## src/rtl/adc_filt_pkg.sv

```systemverilog
// adc_filt_pkg: shared widths and constants for the ADC sample filter
package adc_filt_pkg;
    localparam int ADC_BITS = 8;
    localparam int VOLT_BITS = 9;
    localparam int VREF_CV_DEFAULT = 330;
    function automatic int sum_width(input int depth_log2);
        return depth_log2 + ADC_BITS;
    endfunction
endpackage

```

## src/rtl/adc_sample_filter_if.sv

```systemverilog
// adc_sample_filter_if: sample strobe in, filtered results out
interface adc_sample_filter_if;
    import adc_filt_pkg::*;
    logic sample_valid;
    logic [ADC_BITS-1:0] sample;
    logic clear;
    logic [ADC_BITS-1:0] avg;
    logic [VOLT_BITS-1:0] volt_cv;
    logic avg_valid;
    logic [ADC_BITS-1:0] min_s;
    logic [ADC_BITS-1:0] max_s;
    logic filled;
    modport master(output sample_valid, sample, clear, input avg, volt_cv, avg_valid, min_s, max_s, filled);
    modport slave(input sample_valid, sample, clear, output avg, volt_cv, avg_valid, min_s, max_s, filled);
endinterface

```

## src/rtl/adc_sample_ring.sv

```systemverilog
// adc_sample_ring: 2^DEPTH_LOG2 byte ring; the slot about to be overwritten is readable combinationally
module adc_sample_ring import adc_filt_pkg::*; #(
    parameter int DEPTH_LOG2 = 3
) (
    input  logic                clk,
    input  logic                rst_n,
    input  logic                clear,
    input  logic                we,
    input  logic [ADC_BITS-1:0] wdata,
    output logic [ADC_BITS-1:0] rdata
);
    logic [ADC_BITS-1:0] mem [0:(1<<DEPTH_LOG2)-1];
    logic [DEPTH_LOG2-1:0] wr_ptr;
    assign rdata = mem[wr_ptr];
    always_ff @(posedge clk) begin
        if (!rst_n || clear) wr_ptr <= '0;
        else if (we) wr_ptr <= wr_ptr + 1'b1;
    end
    always_ff @(posedge clk) begin
        if (we) mem[wr_ptr] <= wdata;
    end
endmodule

```

## src/rtl/adc_sample_filter.sv

```systemverilog
// adc_sample_filter: 2^K moving average with centivolt scaling and running min/max
module adc_sample_filter import adc_filt_pkg::*; #(
    parameter int DEPTH_LOG2 = 3,
    parameter int VREF_CV = VREF_CV_DEFAULT
) (
    input logic clk,
    input logic rst_n,
    adc_sample_filter_if.slave bus
);
    localparam int DEPTH = 1 << DEPTH_LOG2;
    localparam int SW = sum_width(DEPTH_LOG2);
    localparam int CW = DEPTH_LOG2 + 1;
    logic [CW-1:0] cnt;
    logic [SW-1:0] sum;
    logic [SW-1:0] old;
    logic [ADC_BITS-1:0] rdata;
    logic [ADC_BITS-1:0] avg_next;
    logic [VOLT_BITS-1:0] volt_next;
    logic take;
    logic full;
    logic s1;
    assign take = bus.sample_valid && !bus.clear;
    assign full = cnt == CW'(DEPTH);
    // stale ring bytes are masked until the window has been filled once
    assign old = full ? SW'(rdata) : '0;
    assign avg_next = sum[SW-1:DEPTH_LOG2];
    assign volt_next = VOLT_BITS'((17'(avg_next) * 17'(VREF_CV)) >> 8);
    adc_sample_ring #(.DEPTH_LOG2(DEPTH_LOG2)) u_ring (
        .clk(clk),
        .rst_n(rst_n),
        .clear(bus.clear),
        .we(take && rst_n),
        .wdata(bus.sample),
        .rdata(rdata)
    );
    always_ff @(posedge clk) begin
        if (!rst_n || bus.clear) begin
            cnt <= '0;
            sum <= '0;
            s1 <= 1'b0;
            bus.min_s <= '1;
            bus.max_s <= '0;
            bus.filled <= 1'b0;
            bus.avg_valid <= 1'b0;
        end else begin
            s1 <= take;
            bus.avg_valid <= s1 && full;
            if (s1 && full) begin
                bus.avg <= avg_next;
                bus.volt_cv <= volt_next;
            end
            if (take) begin
                sum <= sum + SW'(bus.sample) - old;
                cnt <= full ? cnt : cnt + 1'b1;
                bus.filled <= cnt >= CW'(DEPTH - 1);
                if (bus.sample < bus.min_s) bus.min_s <= bus.sample;
                if (bus.sample > bus.max_s) bus.max_s <= bus.sample;
            end
        end
        if (!rst_n) begin
            bus.avg <= '0;
            bus.volt_cv <= '0;
        end
    end
endmodule

```

## src/flat_wrapper.sv

```systemverilog
// flat-port wrapper written by rule: the top's interface ports become plain ports
module adc_sample_filter_flat import adc_filt_pkg::*;
#(
    parameter int DEPTH_LOG2 = 3,
    parameter int VREF_CV = VREF_CV_DEFAULT
)
  (clk, rst_n, bus_sample_valid, bus_sample, bus_clear, bus_avg, bus_volt_cv, bus_avg_valid, bus_min_s, bus_max_s, bus_filled);
  adc_sample_filter_if bus_i ();
  input logic clk;
  input logic rst_n;
  input wire logic [$bits(bus_i.sample_valid)-1:0] bus_sample_valid;
  input wire logic [$bits(bus_i.sample)-1:0] bus_sample;
  input wire logic [$bits(bus_i.clear)-1:0] bus_clear;
  output wire logic [$bits(bus_i.avg)-1:0] bus_avg;
  output wire logic [$bits(bus_i.volt_cv)-1:0] bus_volt_cv;
  output wire logic [$bits(bus_i.avg_valid)-1:0] bus_avg_valid;
  output wire logic [$bits(bus_i.min_s)-1:0] bus_min_s;
  output wire logic [$bits(bus_i.max_s)-1:0] bus_max_s;
  output wire logic [$bits(bus_i.filled)-1:0] bus_filled;
  assign bus_i.sample_valid = bus_sample_valid;
  assign bus_i.sample = bus_sample;
  assign bus_i.clear = bus_clear;
  assign bus_avg = bus_i.avg;
  assign bus_volt_cv = bus_i.volt_cv;
  assign bus_avg_valid = bus_i.avg_valid;
  assign bus_min_s = bus_i.min_s;
  assign bus_max_s = bus_i.max_s;
  assign bus_filled = bus_i.filled;
  adc_sample_filter #(.DEPTH_LOG2(DEPTH_LOG2), .VREF_CV(VREF_CV)) u_core (.clk(clk), .rst_n(rst_n), .bus(bus_i));
endmodule
```

## config.mk

```make
export PLATFORM = ihp-sg13g2
export DESIGN_NAME = adc_sample_filter_flat
export DESIGN_NICKNAME = d
export VERILOG_FILES = /design/src/rtl/adc_filt_pkg.sv /design/src/rtl/adc_sample_filter_if.sv /design/src/rtl/adc_sample_ring.sv /design/src/rtl/adc_sample_filter.sv /design/src/flat_wrapper.sv
export SDC_FILE = /design/constraint.sdc
export NUM_CORES = 1
export LEC_CHECK = 0
export ABC_AREA = 1
export BUFFER_PORTS_ARGS = -buffer_cell sg13g2_buf_4
export CORE_MARGIN = 18
export CORE_UTILIZATION = 55
export DETAILED_ROUTE_END_ITERATION = 6
export GPL_TIMING_DRIVEN = 0
export PLACE_DENSITY_LB_ADDON = 0.05
export RECOVER_POWER = 25
export SLEW_MARGIN = 5
export SYNTH_ARGS = -nofsm -noshare
export SYNTH_HDL_FRONTEND = slang
export SYNTH_HIERARCHICAL = 1
export SYNTH_SLANG_ARGS = --single-unit
```

## constraint.sdc

```tcl
create_clock -name clk -period 1.8 [get_ports clk]
set_input_delay 0.36 -clock clk [delete_from_list [all_inputs] [get_ports clk]]
set_output_delay 0.36 -clock clk [all_outputs]
set_load 0.01 [all_outputs]
```

Yosys cells after proc, flatten, opt, wreduce, memory -nomap -nowiden

Memories as Yosys holds them, arrays and structs flattened. A register that Yosys moved wholly into a read port is not among the register bits.
Cells that the tools add are included.

Memories kept: 1
Memory bits (writable): 64
Input bits: 12
Flip-flop bits (word level): 54

$add $sub $neg: 4
Muxes and demuxes: 5
Reductions and logical operators: 10
Equal/unequal tests: 1
Multipliers: 1
Bitwise logic cells: 2
$lt $le $gt $ge: 3

Memory list:

| memory            | depth | width | rd ports | clocked after Yosys merged registers in | write ports | RTL line              | source |
|---|---|---|---|---|---|---|---|
| u_core.u_ring.mem | 8     | 8     | 1        | 1                                       | 1           | adc_sample_ring.sv:12 | `logic [ADC_BITS-1:0] mem [0:(1<<DEPTH_LOG2)-1];` |

Operator list:

| kind                   | number |
|---|---|
| $mul A8 B8 Y16 const B | 1 |
| $add A11 B8 Y11        | 1 |
| $sub A11 B11 Y11       | 1 |
| $gt A8 B8 Y1           | 1 |
| $lt A8 B8 Y1           | 1 |
| $mux W8                | 1 |
| $reduce_and A2 Y1      | 4 |
| $mux W3                | 2 |
| $add A4 B1 Y4 const B  | 1 |
| $eq A4 B4 Y1 const B   | 1 |
| $ge A4 B3 Y1 const B   | 1 |
| $add A3 B1 Y3 const B  | 1 |
| $logic_and A1 B1 Y1    | 3 |
| $logic_not A1 Y1       | 2 |
| $mux W1                | 2 |
| $not A1 Y1             | 2 |
| $logic_or A1 B1 Y1     | 1 |

Logic depth before layout (Yosys ltp)

Gate-level depths: netlist of run 1.

Depth after elaboration: 5
Depth in mapped cells: 27
Depth with buffers taken out: 25

Hierarchy

The synthesis of run 1 kept the hierarchy.

By module, submodules not included:

| module            | area each (um2) | cells an instance | times used |
|---|---|---|---|
| adc_sample_filter | 6938.1          | 534               | 1 |
| adc_sample_ring   | 6413.9          | 440               | 1 |

Worst setup path before layout of run 1

No wires, ideal clock.

Path type: register to register
Start: register with a tool-made name
End: register u_core.sum[10]
Data arrival time: 1829 ps
Stages on the path, launching flop included: 26
Path buffers: 2
Data required time: 1680 ps
Path slack: -149 ps
Clock period less this slack: 1949 ps
Setup time: 120 ps
Path through: dfrbpq_1 -> buf_2 -> buf_4 -> nor2b_1 -> nand2_1 -> nand2_1 -> nand2_1 -> nand2_1 -> nand3_1 -> nand2_1 -> nand2_1 -> nand2_1 -> nand2_1 -> nand2_1 -> a21oi_1 -> o21ai_1 -> nand2_1 -> nand3_1 -> nand3_1 -> nand2_1 -> nand3_1 -> nand3_1 -> nand3_1 -> nand2_1 -> nand2_2 -> nor2b_1

RTL lines:

| element              | RTL line                | source |
|---|---|---|
| end signal, assigned | adc_sample_filter.sv:53 | `sum <= sum + SW'(bus.sample) - old;` |
| end, declared        | adc_sample_filter.sv:14 | `logic [SW-1:0] sum;` |

==> flow_summary.yaml, run 1 <==
detailed_routing:
  first_iter_violations: 439
  ant_nets: 0
  route.metal4.wl_um: 1670
  vias: 7057
  vias_per_cell: 5.48
  drc: 0
  wl_metal3_um: 12300
  wl_per_cell_um: 21.8
  drt-metal2-wl_um: 14100
  first_pass_iters: 5
  routed_wl_um: 28100
floorplanning:
  initial_core_util_pct: 56.8
  io-pin-count: 47
  die-area_um2: 36800
  tap_cells: 0
  die_y_um: 192
  core_area_um2: 23500
  fp.dieW_um: 192
  row_count: 40
layout:
  multi_input_area_um2: 6290
  fin_nets: 1295
  fin_util_pct: 75.0
  drive_gt1_share_pct: 15.1
  regArea_um2: 5940
  fillers: 1085
  antenna_cells: 0
  area_growth_pct: 32.2
place:
  gp_congestion: 0.524
  dp.final_hpwl_um: 20000
  portBuffers: 46
sta:
  skew_ns: 0.00986
  setup_viol: 14
  drv_fanout: 1
  worst_slew_pin_slew_ns: 0.281
  fmax_mhz: 422
  rsz0062_at_grt: "yes"
  drv_slew: 0
  fin_crit_sh_pct: 132
  slew_headroom_pct: 88.8
  fin_crit_ns: 2.37
  setup_slack_ns: -0.572
  finalHoldViolCount: 0
cts:
  cts.sinks: 121
  cts-hold-fix-buffers: 0
  cts_buffers: 49
  cts_tree: "done"
  clk_latency_ns: 0.37
  cts-root-buf: "buf_8"
  clk_pin_slew_ns: 0.03
  cts_max_level: 5
  clk_path_buf_depth: 3
global_routing:
  metal4_usage_pct: 0
  grt_overflow: 0
  gr-usage-metal3_pct: 16.2
  grtUsageTotal_pct: 10.2
  top_usage_layer: "Metal2"
  grt_max_degree: 17
  grt_pass1_wl_um: 43100
  grt_pass1_vias: 6739
  gr-usage-metal2_pct: 25.7
  antenna_found_initial: 0
synthesis:
  ys_warn_count: 5
  synthMuxAreaShare_pct: 0
  avgSynthCellArea_um2: 13.7
  synth.most_common_cell: "nand2_1"
  synth_compound_area_share_pct: 13.0
  syn_area_um2: 13400
  synth_seq_cells: 121
  ys_types: 34
  synth_common_cells: "235 x nand2_1, 121 x dfrbpq_1, 117 x o21ai_1"
  synth_comb_area_leader: "simple AND/OR/NAND/NOR gates"
  synth_seq_area_share_pct: 44.4
  synth-xor-area-share_pct: 5.87
  synth_simple_gate_area_share_pct: 27.1
  synth_top_cell_area_share_pct: 44.4
  synth_largest_area_cell: "dfrbpq_1"
  syn-instance-count: 974
  synthTopCellsByArea: "dfrbpq_1 44%, nand2_1 13%, o21ai_1 7.9%, inv_1 4.5%, xnor2_1 4.2%"
  ys.flop_type: "dfrbpq_1"
pwr:
  switchingPower_w: 0.00148
  power_density_nw_per_um2: 460
  p_seq_share_pct: 46.3
  power.internal_w: 0.00665
  p_sw_share_pct: 18.2
  leakagePower_nw: 494
  power.total_w: 0.00812
  comb_power_share_pct: 8.1
  ir_worst_vdd_uv: 11900
  clock_power_share_pct: 45.6
setup_path:
  path_max_fanout: 8
  startpoint_type: "flip-flop"
  worstSetupPathType: "flip-flop to flip-flop"
  critPathMostFrequentCell: "nand2_2"
  end_kind: "flip-flop"
  max_stage_delay_ns: 0.18
  arrival_ns: 2.63
  worstPathRequired_ns: 2.05
  slowest_stage: "dfrbpq_2"
job:
  maxCapViolations: 0
run_status:
  violations: "fanout limit, setup timing"
  run_status: "finished with violations"
hold_path:
  hold_class: "input pin to flip-flop"
[placed cells by master (no fill, tap or decap), types with 7 or more instances in the layout]
master / count
nand2_2: 41
nor2b_2: 7
o21ai_1: 117
inv_1: 116
nand2_1: 212
inv_2: 7
xnor2_1: 39
xor2_1: 15
nand3_1: 42
nor2b_1: 21
nor2_2: 14
nor2_1: 63
dlygate4sd2_1: 21
buf_1: 99
nor3_1: 10
a21oi_1: 56
tiehi: 121
buf_4: 26
buf_8: 48
nand2b_1: 27
dfrbpq_1: 115
buf_16: 27
[routing by layer]
layer / up-vias / share of wire [%]
Metal1: 3684 / -
Metal2: 3098 / 50
Metal3: 273 / 44
Metal4: 2 / 5.9
Metal5: - / 0.0036
[kinds of logic (layout without fill, tap and decap cells)]
logic type,Yosys count,in the layout
xor+xnor,54,54
flops,121,121
buf+inv,158,353
other cells,2,121
compound gates,188,188
simple gates,451,451
[flip-flops by register name (all words and copies together) (netlist names), named ones only]
signal                cells
u_core/u_ring/mem        64
u_core/sum               11
u_core/bus.avg            8
u_core/u_ring/wr_ptr      3
u_core/bus.max_s          8
u_core/bus.volt_cv        9
u_core/bus.avg_valid      1
u_core/s1                 1
u_core/cnt                4
u_core/bus.filled         1
u_core/bus.min_s          8
[power by group through the flow]
stage	combinational, W	clock (W)	sequential (W)
after floorplan	0.000420	0	0.00377
after global placement	0.000543	0	0.00378
after detailed placement	0.000561	0	0.00378
after CTS	0.000634	0.00373	0.00376
after global routing	0.000734	0.00388	0.00376
final	0.000662	0.00370	0.00376
[repair_timing]
| action | 4_1_cts | 5_1_grt |
|---|---|---|
| setup buffers | 59 | 13 |
| gates cloned | 0 | 0 |
| endpoints found under the setup margin | 19 | 67 |
| pin swaps | 34 | 21 |
| hold endpoints to repair | 0 | 0 |
| gates resized for setup | 67 | 30 |
[through the flow]
stage	TNS, ns	hold slack (ns)	cells	area, um^2	setup WS (ns)
5_1_grt	-8.79	0.199	1288	17600	-0.781
6_report	-4.12	0.201	1288	17600	-0.572
3_5_place_dp	-26.51	0.281	1170	15200	-0.701
4_1_cts	-3.10	0.198	1283	17500	-0.496
3_3_place_gp	-7.84	0.276	1139	15000	-0.475
2_1_floorplan	-0.288	0.266	1093	14300	-0.112
[final timing paths]
kind / start / endpoint / slack (ns) / depth (start not counted)
hold reg to reg: u_core/bus.volt_cv[2]$_SDFFE_PN0P_ / u_core/bus.volt_cv[2]$_SDFFE_PN0P_ / 0.28 / 2
setup / recovery: flip-flop / u_core/sum[10]$_SDFFE_PP0P_ / -0.57 / 29
setup reg to reg: flip-flop / u_core/sum[10]$_SDFFE_PP0P_ / -0.57 / 29
hold / removal: bus_sample[7] / u_core/bus.max_s[7]$_SDFFE_PP0P_ / 0.20 / 3
[worst max-delay path, delay by kind of cell (launching register included)]
kind	cells	cell delay, ns
compound gates	2	0.19
xor+xnor	1	0.10
buf+inv	8	0.62
simple gates	18	1.18
flops	1	0.18
[final cells by class]
type                    count  share of cell area (%)
plain buffers              37                    4.00
inverters                 119                    3.92
repair buffers            141                    9.08
flip-flops and latches    121                    33.7
multi-input cells         693                    35.6
clock buffers              49                    8.52
tie cells                 121                    4.98
clock inverters             7                   0.216
(Power assumes the default switching activity.)
==> inputs of run 2 (changes only) <==
- ABC_AREA: 1 -> not set
- CORE_UTILIZATION: 55 -> 56
==> run 2 against run 1 <==
The flow still finishes with violations (fanout limit, setup timing). Clock skew is 0.0032 ns higher. Setup slack worse by 0.027 ns. Worst hold slack lost 0.011 ns. Sequential power is essentially flat. Global-route usage is 1.1 points higher. Maximum frequency fell by 1.1%. Total power increased by 4.1%. Non-clock buffer count grew 60. Combinational power is 44% higher. Die area is 1.2% higher. Critical path depth is 11 lower. Largest cell class unchanged.
==> flow_summary.yaml, run 2 <==
run_status:
  run_status: "finished with violations"
  violations: "fanout limit, setup timing"
synthesis:
  synth.most_common_cell: "dfrbpq_1"
  synth_largest_area_cell: "dfrbpq_1"
  syn-instance-count: 804
  ys_warn_count: 5
  synth_seq_area_share_pct: 43.0
  synth_common_cells: "121 x dfrbpq_1, 83 x mux2_1, 73 x o21ai_1"
  syn_area_um2: 13800
  ys_types: 37
  synthTopCellsByArea: "dfrbpq_1 43%, mux2_1 11%, o21ai_1 4.8%, mux4_1 4.4%, nand3_1 3.5%"
  synth_seq_cells: 121
  avgSynthCellArea_um2: 17.2
  ys.flop_type: "dfrbpq_1"
  synth_top_cell_area_share_pct: 43.0
global_routing:
  grtUsageTotal_pct: 11.4
  grt_pass1_wl_um: 48300
  grt_max_degree: 17
  grt_overflow: 0
  grt_pass1_vias: 6924
  antenna_found_initial: 0
setup_path:
  critPathMostFrequentCell: "buf_8"
  path_max_fanout: 8
  worstPathRequired_ns: 2.04
  max_stage_delay_ns: 0.23
  startpoint_type: "flip-flop"
  crit_family: "buffers and inverters"
  arrival_ns: 2.64
  path_cells: "buf_8 > buf_8 > buf_8 > mux4_1 > mux2_2 > nor2b_2 > buf_1 > a21oi_2 > o21ai_1 > nand2_1 > a221oi_1 > buf_2 > buf_4 > a22oi_1 > buf_2 > or4_1 > a21o_1 > a21oi_1"
  worstSetupPathType: "flip-flop to flip-flop"
  slowest_stage: "or4_1"
  end_kind: "flip-flop"
  critPathBufInv: 7
floorplanning:
  die_y_um: 193
  io-pin-count: 47
  tap_cells: 0
  die-area_um2: 37200
  initial_core_util_pct: 56.9
  core_area_um2: 24300
  row_count: 41
  fp.dieW_um: 193
cts:
  cts-root-buf: "buf_8"
  cts.sinks: 121
  clk_pin_slew_ns: 0.02
  clk_latency_ns: 0.37
  clk_path_buf_depth: 3
  cts_buffers: 49
  cts-hold-fix-buffers: 0
  cts_tree: "done"
  cts_max_level: 5
detailed_routing:
  first_pass_iters: 5
  wl_metal3_um: 12400
  routed_wl_um: 31600
  route.metal4.wl_um: 2600
  ant_nets: 0
  drc: 0
  wl_per_cell_um: 27.5
  drt-metal2-wl_um: 16600
  vias: 7206
  vias_per_cell: 6.27
  first_iter_violations: 570
sta:
  finalHoldViolCount: 0
  rsz0062_at_grt: "yes"
  worst_slew_pin_slew_ns: 0.323
  slew_headroom_pct: 87.1
  fin_crit_sh_pct: 133
  fmax_mhz: 417
  skew_ns: 0.0130
  drv_slew: 0
  setup_viol: 19
  fin_crit_ns: 2.40
  setup_slack_ns: -0.600
  drv_fanout: 1
place:
  placed_area_um2: 15700
  portBuffers: 46
  gp_congestion: 0.461
  dp.final_hpwl_um: 21700
  dpl.cell_count: 1016
layout:
  finalNonFillerCells: 1149
  fillers: 1032
  area_growth_pct: 33.3
  reg_top3: "u_core/u_ring/mem (64), u_core/sum (11), u_core/bus.volt_cv (9)"
  largest_reg_flops: 64
  antenna_cells: 0
  regMostFlops: "u_core/u_ring/mem"
  final_area_um2: 18400
  drive_gt1_share_pct: 15.8
  layout_commonest_cell: "buf_1"
  fin_nets: 1156
  final_cell_mix: "122 x buf_1, 121 x tiehi, 116 x dfrbpq_1"
  fin_util_pct: 75.8
job:
  maxCapViolations: 0
pwr:
  leakagePower_nw: 511
  power_density_nw_per_um2: 460
  ir_worst_vdd_uv: 7850
hold_path:
  hold_class: "input pin to flip-flop"
-- run 2: changes by cell type after synthesis, moves of 15 or more --
cell / delta
inv_1: -81
buf_1: +29
mux2_1: +83
mux4_1: +16
a21oi_1: -23
nand2_2: -17
nand2_1: -179
a221oi_1: +19
o21ai_1: -44
nor2_1: -23
a21o_1: +18
nor2b_1: -15
-- run 2: final cells by class --
class / instances / area (um^2) / area share [%]
Clock buffer: 49 / 1500 / 8.18
Inverter: 30 / 172 / 0.937
Sequential cell: 121 / 5940 / 32.3
Clock inverter: 7 / 38.1 / 0.207
Tie cell: 121 / 878 / 4.77
Multi-Input combinational cell: 583 / 7070 / 38.4
Timing Repair Buffer: 178 / 2100 / 11.4
Buffer: 60 / 699 / 3.80
-- run 2: final timing paths --
path                            cells past startpoint  slack (ns)                                from                                  to
worst min-delay path                                2        0.19                       bus_sample[6]   u_core/u_ring/mem[4][6]$_DFFE_PP_
worst min register to register                      2        0.28  u_core/bus.volt_cv[0]$_SDFFE_PN0P_  u_core/bus.volt_cv[0]$_SDFFE_PN0P_
worst max register to register                     18       -0.60                           flip-flop          u_core/sum[9]$_SDFFE_PP0P_
worst max-delay path                               18       -0.60                           flip-flop          u_core/sum[9]$_SDFFE_PP0P_
-- run 2: power by group --
group          internal (W)  switching (W)
Combinational      0.000472       0.000484
Clock               0.00264        0.00108
Sequential          0.00374      0.0000384
Total               0.00685        0.00160
-- run 2: cells by family after synthesis --
logic type             share of synthesized area, %
multiplexers                                   15.3
AND/OR/NAND/NOR                                17.1
AO/OA/AOI/OAI                                  12.6
buffers and inverters                          6.34
XOR/XNOR                                       5.57
other                                         0.105
flip-flops                                     43.0
-- run 2: worst register-to-register path, delay by kind of cell (launching register included) --
family,cells,stage delay (ns)
buffers and inverters,7,0.71
AO/OA/AOI/OAI,6,0.63
AND/OR/NAND/NOR,3,0.47
multiplexers,2,0.28
flip-flops,1,0.18
-- run 2: timing repair --
action,CTS,global route
endpoints found under the setup margin,95,81
setup buffers,69,34
pin swaps,46,45
resized for setup,73,35
-- run 2: metal layers --
metal	vias to the layer above	track usage (%)	share of wire [%]
Metal5	-	0	0.19
Metal4	8	0.901	8.2
Metal1	3543	-	-
Metal3	383	16.3	39
Metal2	3272	29.8	52
-- run 2: per-stage QoR --
| step | hold WS (ns) | worst slack [ns] | power, W | TNS [ns] |
|---|---|---|---|---|
| after floorplan | 0.292 | -0.231 | 0.00435 | -1.14 |
| after global placement | 0.286 | -0.521 | 0.00450 | -24.25 |
| after detailed placement | 0.284 | -1.08 | 0.00455 | -52.90 |
| after CTS | 0.167 | -0.575 | 0.00837 | -4.44 |
| after global routing | 0.148 | -0.668 | 0.00870 | -6.44 |
| final | 0.190 | -0.600 | 0.00845 | -4.10 |
==> inputs of run 3 (changes only) <==
- CAP_MARGIN: not set -> 30
- CORE_UTILIZATION: 56 -> 46
==> run 3 against run 2 <==
The run still ends with fanout limit, setup timing unresolved. Final area fell by 1.2%. Via count is 6.0% lower. Maximum frequency increased by 2.1%. Sequential cell count unchanged. Routed wire length down 6.1%. Clock-buffer cell count unchanged. Non-clock buffer count fell by 6. Sequential share of layout area up 0.39 points. Utilization decreased by 14 points. Highest routed layer is now Metal4.
==> flow_summary.yaml, run 3 (same netlist as run 2, synthesis figures left out) <==
sta:
  drv_fanout: 1
  slew_headroom_pct: 87.2
  timing.setup.tns_ns: -4.69
  fin_crit_ns: 2.35
  setup_slack_ns: -0.551
  setup_viol: 14
  skew_ns: 0.0260
  fin_crit_sh_pct: 131
  finalHoldViolCount: 0
  fmax_mhz: 425
  rsz0062_at_grt: "yes"
  worst_slew_pin_slew_ns: 0.321
  drv_slew: 0
setup_path:
  arrival_ns: 2.61
  path_cells: "buf_8 > buf_16 > buf_16 > buf_1 > buf_8 > mux4_1 > mux2_2 > buf_2 > a221oi_1 > buf_2 > a22oi_1 > o21ai_1 > mux2_1 > or4_1 > nand3_1 > and2_1"
  startpoint_type: "flip-flop"
  path_max_fanout: 6
  end_kind: "flip-flop"
  r2r_slack_ns: -0.55
  worstPathRequired_ns: 2.06
  max_stage_delay_ns: 0.24
  worstSetupPathType: "flip-flop to flip-flop"
  slowest_stage: "a221oi_1"
floorplanning:
  initial_core_util_pct: 47.0
  tap_cells: 0
  io-pin-count: 47
  die_y_um: 209
  die-area_um2: 43800
  fp.dieW_um: 209
  row_count: 45
  core_area_um2: 29400
cts:
  cts_buffers: 49
  clk_path_buf_depth: 3
  clk_latency_ns: 0.38
  cts-root-buf: "buf_8"
  cts-hold-fix-buffers: 0
  cts_tree: "done"
  clk_pin_slew_ns: 0.02
  cts.sinks: 121
  cts_max_level: 5
job:
  maxCapViolations: 0
layout:
  fin_nets: 1150
  fillers: 1515
  final_cell_mix: "135 x buf_1, 121 x tiehi, 116 x dfrbpq_1"
  antenna_cells: 0
  finalNonFillerCells: 1143
  largest_reg_flops: 64
  drive_gt1_share_pct: 14.4
  regMostFlops: "u_core/u_ring/mem"
  layout_commonest_cell: "buf_1"
  reg_top3: "u_core/u_ring/mem (64), u_core/sum (11), u_core/bus.volt_cv (9)"
  area_growth_pct: 31.7
hold_path:
  hold_class: "input pin to flip-flop"
detailed_routing:
  wl_per_cell_um: 26.0
  first_iter_violations: 348
  routed_wl_um: 29700
  vias: 6775
  drc: 0
  vias_per_cell: 5.93
  first_pass_iters: 4
  ant_nets: 0
global_routing:
  grt_pass1_vias: 6854
  grtUsageTotal_pct: 9.02
  grt_max_degree: 17
  grt_overflow: 0
  antenna_found_initial: 0
  grt_pass1_wl_um: 45800
pwr:
  power_density_nw_per_um2: 461
  ir_worst_vdd_uv: 11300
  leakagePower_nw: 829
place:
  dp.final_hpwl_um: 21100
  dpl.cell_count: 1016
  portBuffers: 46
  gp_congestion: 0.471
run_status:
  run_status: "finished with violations"
  violations: "fanout limit, setup timing"
## run 3: cell types whose count changed in the layout (fill, tap and decap cells not counted), moves of 3 or more
cell           previous run  this run
buf_4                    29        22
buf_2                    36        33
buf_1                   122       135
dlygate4sd2_1            21        18
buf_8                    56        50
## run 3: per-stage QoR
stage | total power, W | setup slack, ns | cell area (um^2) | util [%] | hold slack (ns)
after floorplan | 0.00435 | -0.231 | 14700 | - | 0.292
final | 0.00838 | -0.551 | 18200 | 61.8 | 0.179
after global placement | 0.00452 | -0.559 | 15400 | 52.3 | 0.279
after global routing | 0.00864 | -0.698 | 18200 | 61.8 | 0.103
after CTS | 0.00834 | -0.468 | 18000 | 61.1 | 0.161
after detailed placement | 0.00455 | -1.10 | 15700 | 53.5 | 0.284
## run 3: report_power, final
group          switching (W)  internal, W  total [W]
sequential         0.0000369      0.00374    0.00377
combinational       0.000461     0.000432   0.000893
clock                0.00107      0.00264    0.00371
## run 3: final timing paths
path | startpoint | end | depth (start not counted)
hold reg to reg | u_core/bus.avg[1]$_SDFFE_PN0P_ | u_core/bus.avg[1]$_SDFFE_PN0P_ | 2
hold / removal | bus_sample[2] | u_core/u_ring/mem[2][2]$_DFFE_PP_ | 2
setup reg to reg | flip-flop | u_core/sum[4]$_SDFFE_PP0P_ | 16
setup / recovery | flip-flop | u_core/sum[4]$_SDFFE_PP0P_ | 16
## run 3: final cells by class
cell class | count | area [um^2] | area share (%)
Buffer | 60 | 715 | 3.93
Clock buffer | 49 | 1500 | 8.28
Clock inverter | 7 | 38.1 | 0.210
Inverter | 30 | 176 | 0.969
Multi-Input combinational cell | 583 | 7060 | 38.9
Sequential cell | 121 | 5940 | 32.7
Tie cell | 121 | 878 | 4.83
Timing Repair Buffer | 172 | 1860 | 10.3
## run 3: routing by layer
layer   global-route usage (%)  vias to the layer above  routed length [um]
Metal1                       -                     3519                   -
Metal2                    21.7                     3091               15400
Metal3                    14.9                      165               13400
Metal4                   0.201                        0                 884
Metal5                       0                        -                   0
## run 3: worst max-delay path: cells and delay by family, from the launching register on
family	cells	cell delay, ns
AO/OA/AOI/OAI	3	0.50
buffers and inverters	7	0.64
flip-flops	1	0.18
multiplexers	3	0.58
AND/OR/NAND/NOR	3	0.34
## run 3: timing repair
item,4_1_cts,5_1_grt
setup buffers,58,32
pin swaps,29,33
cloned,0,0
resized for setup,74,29
endpoints found under the setup margin,33,38
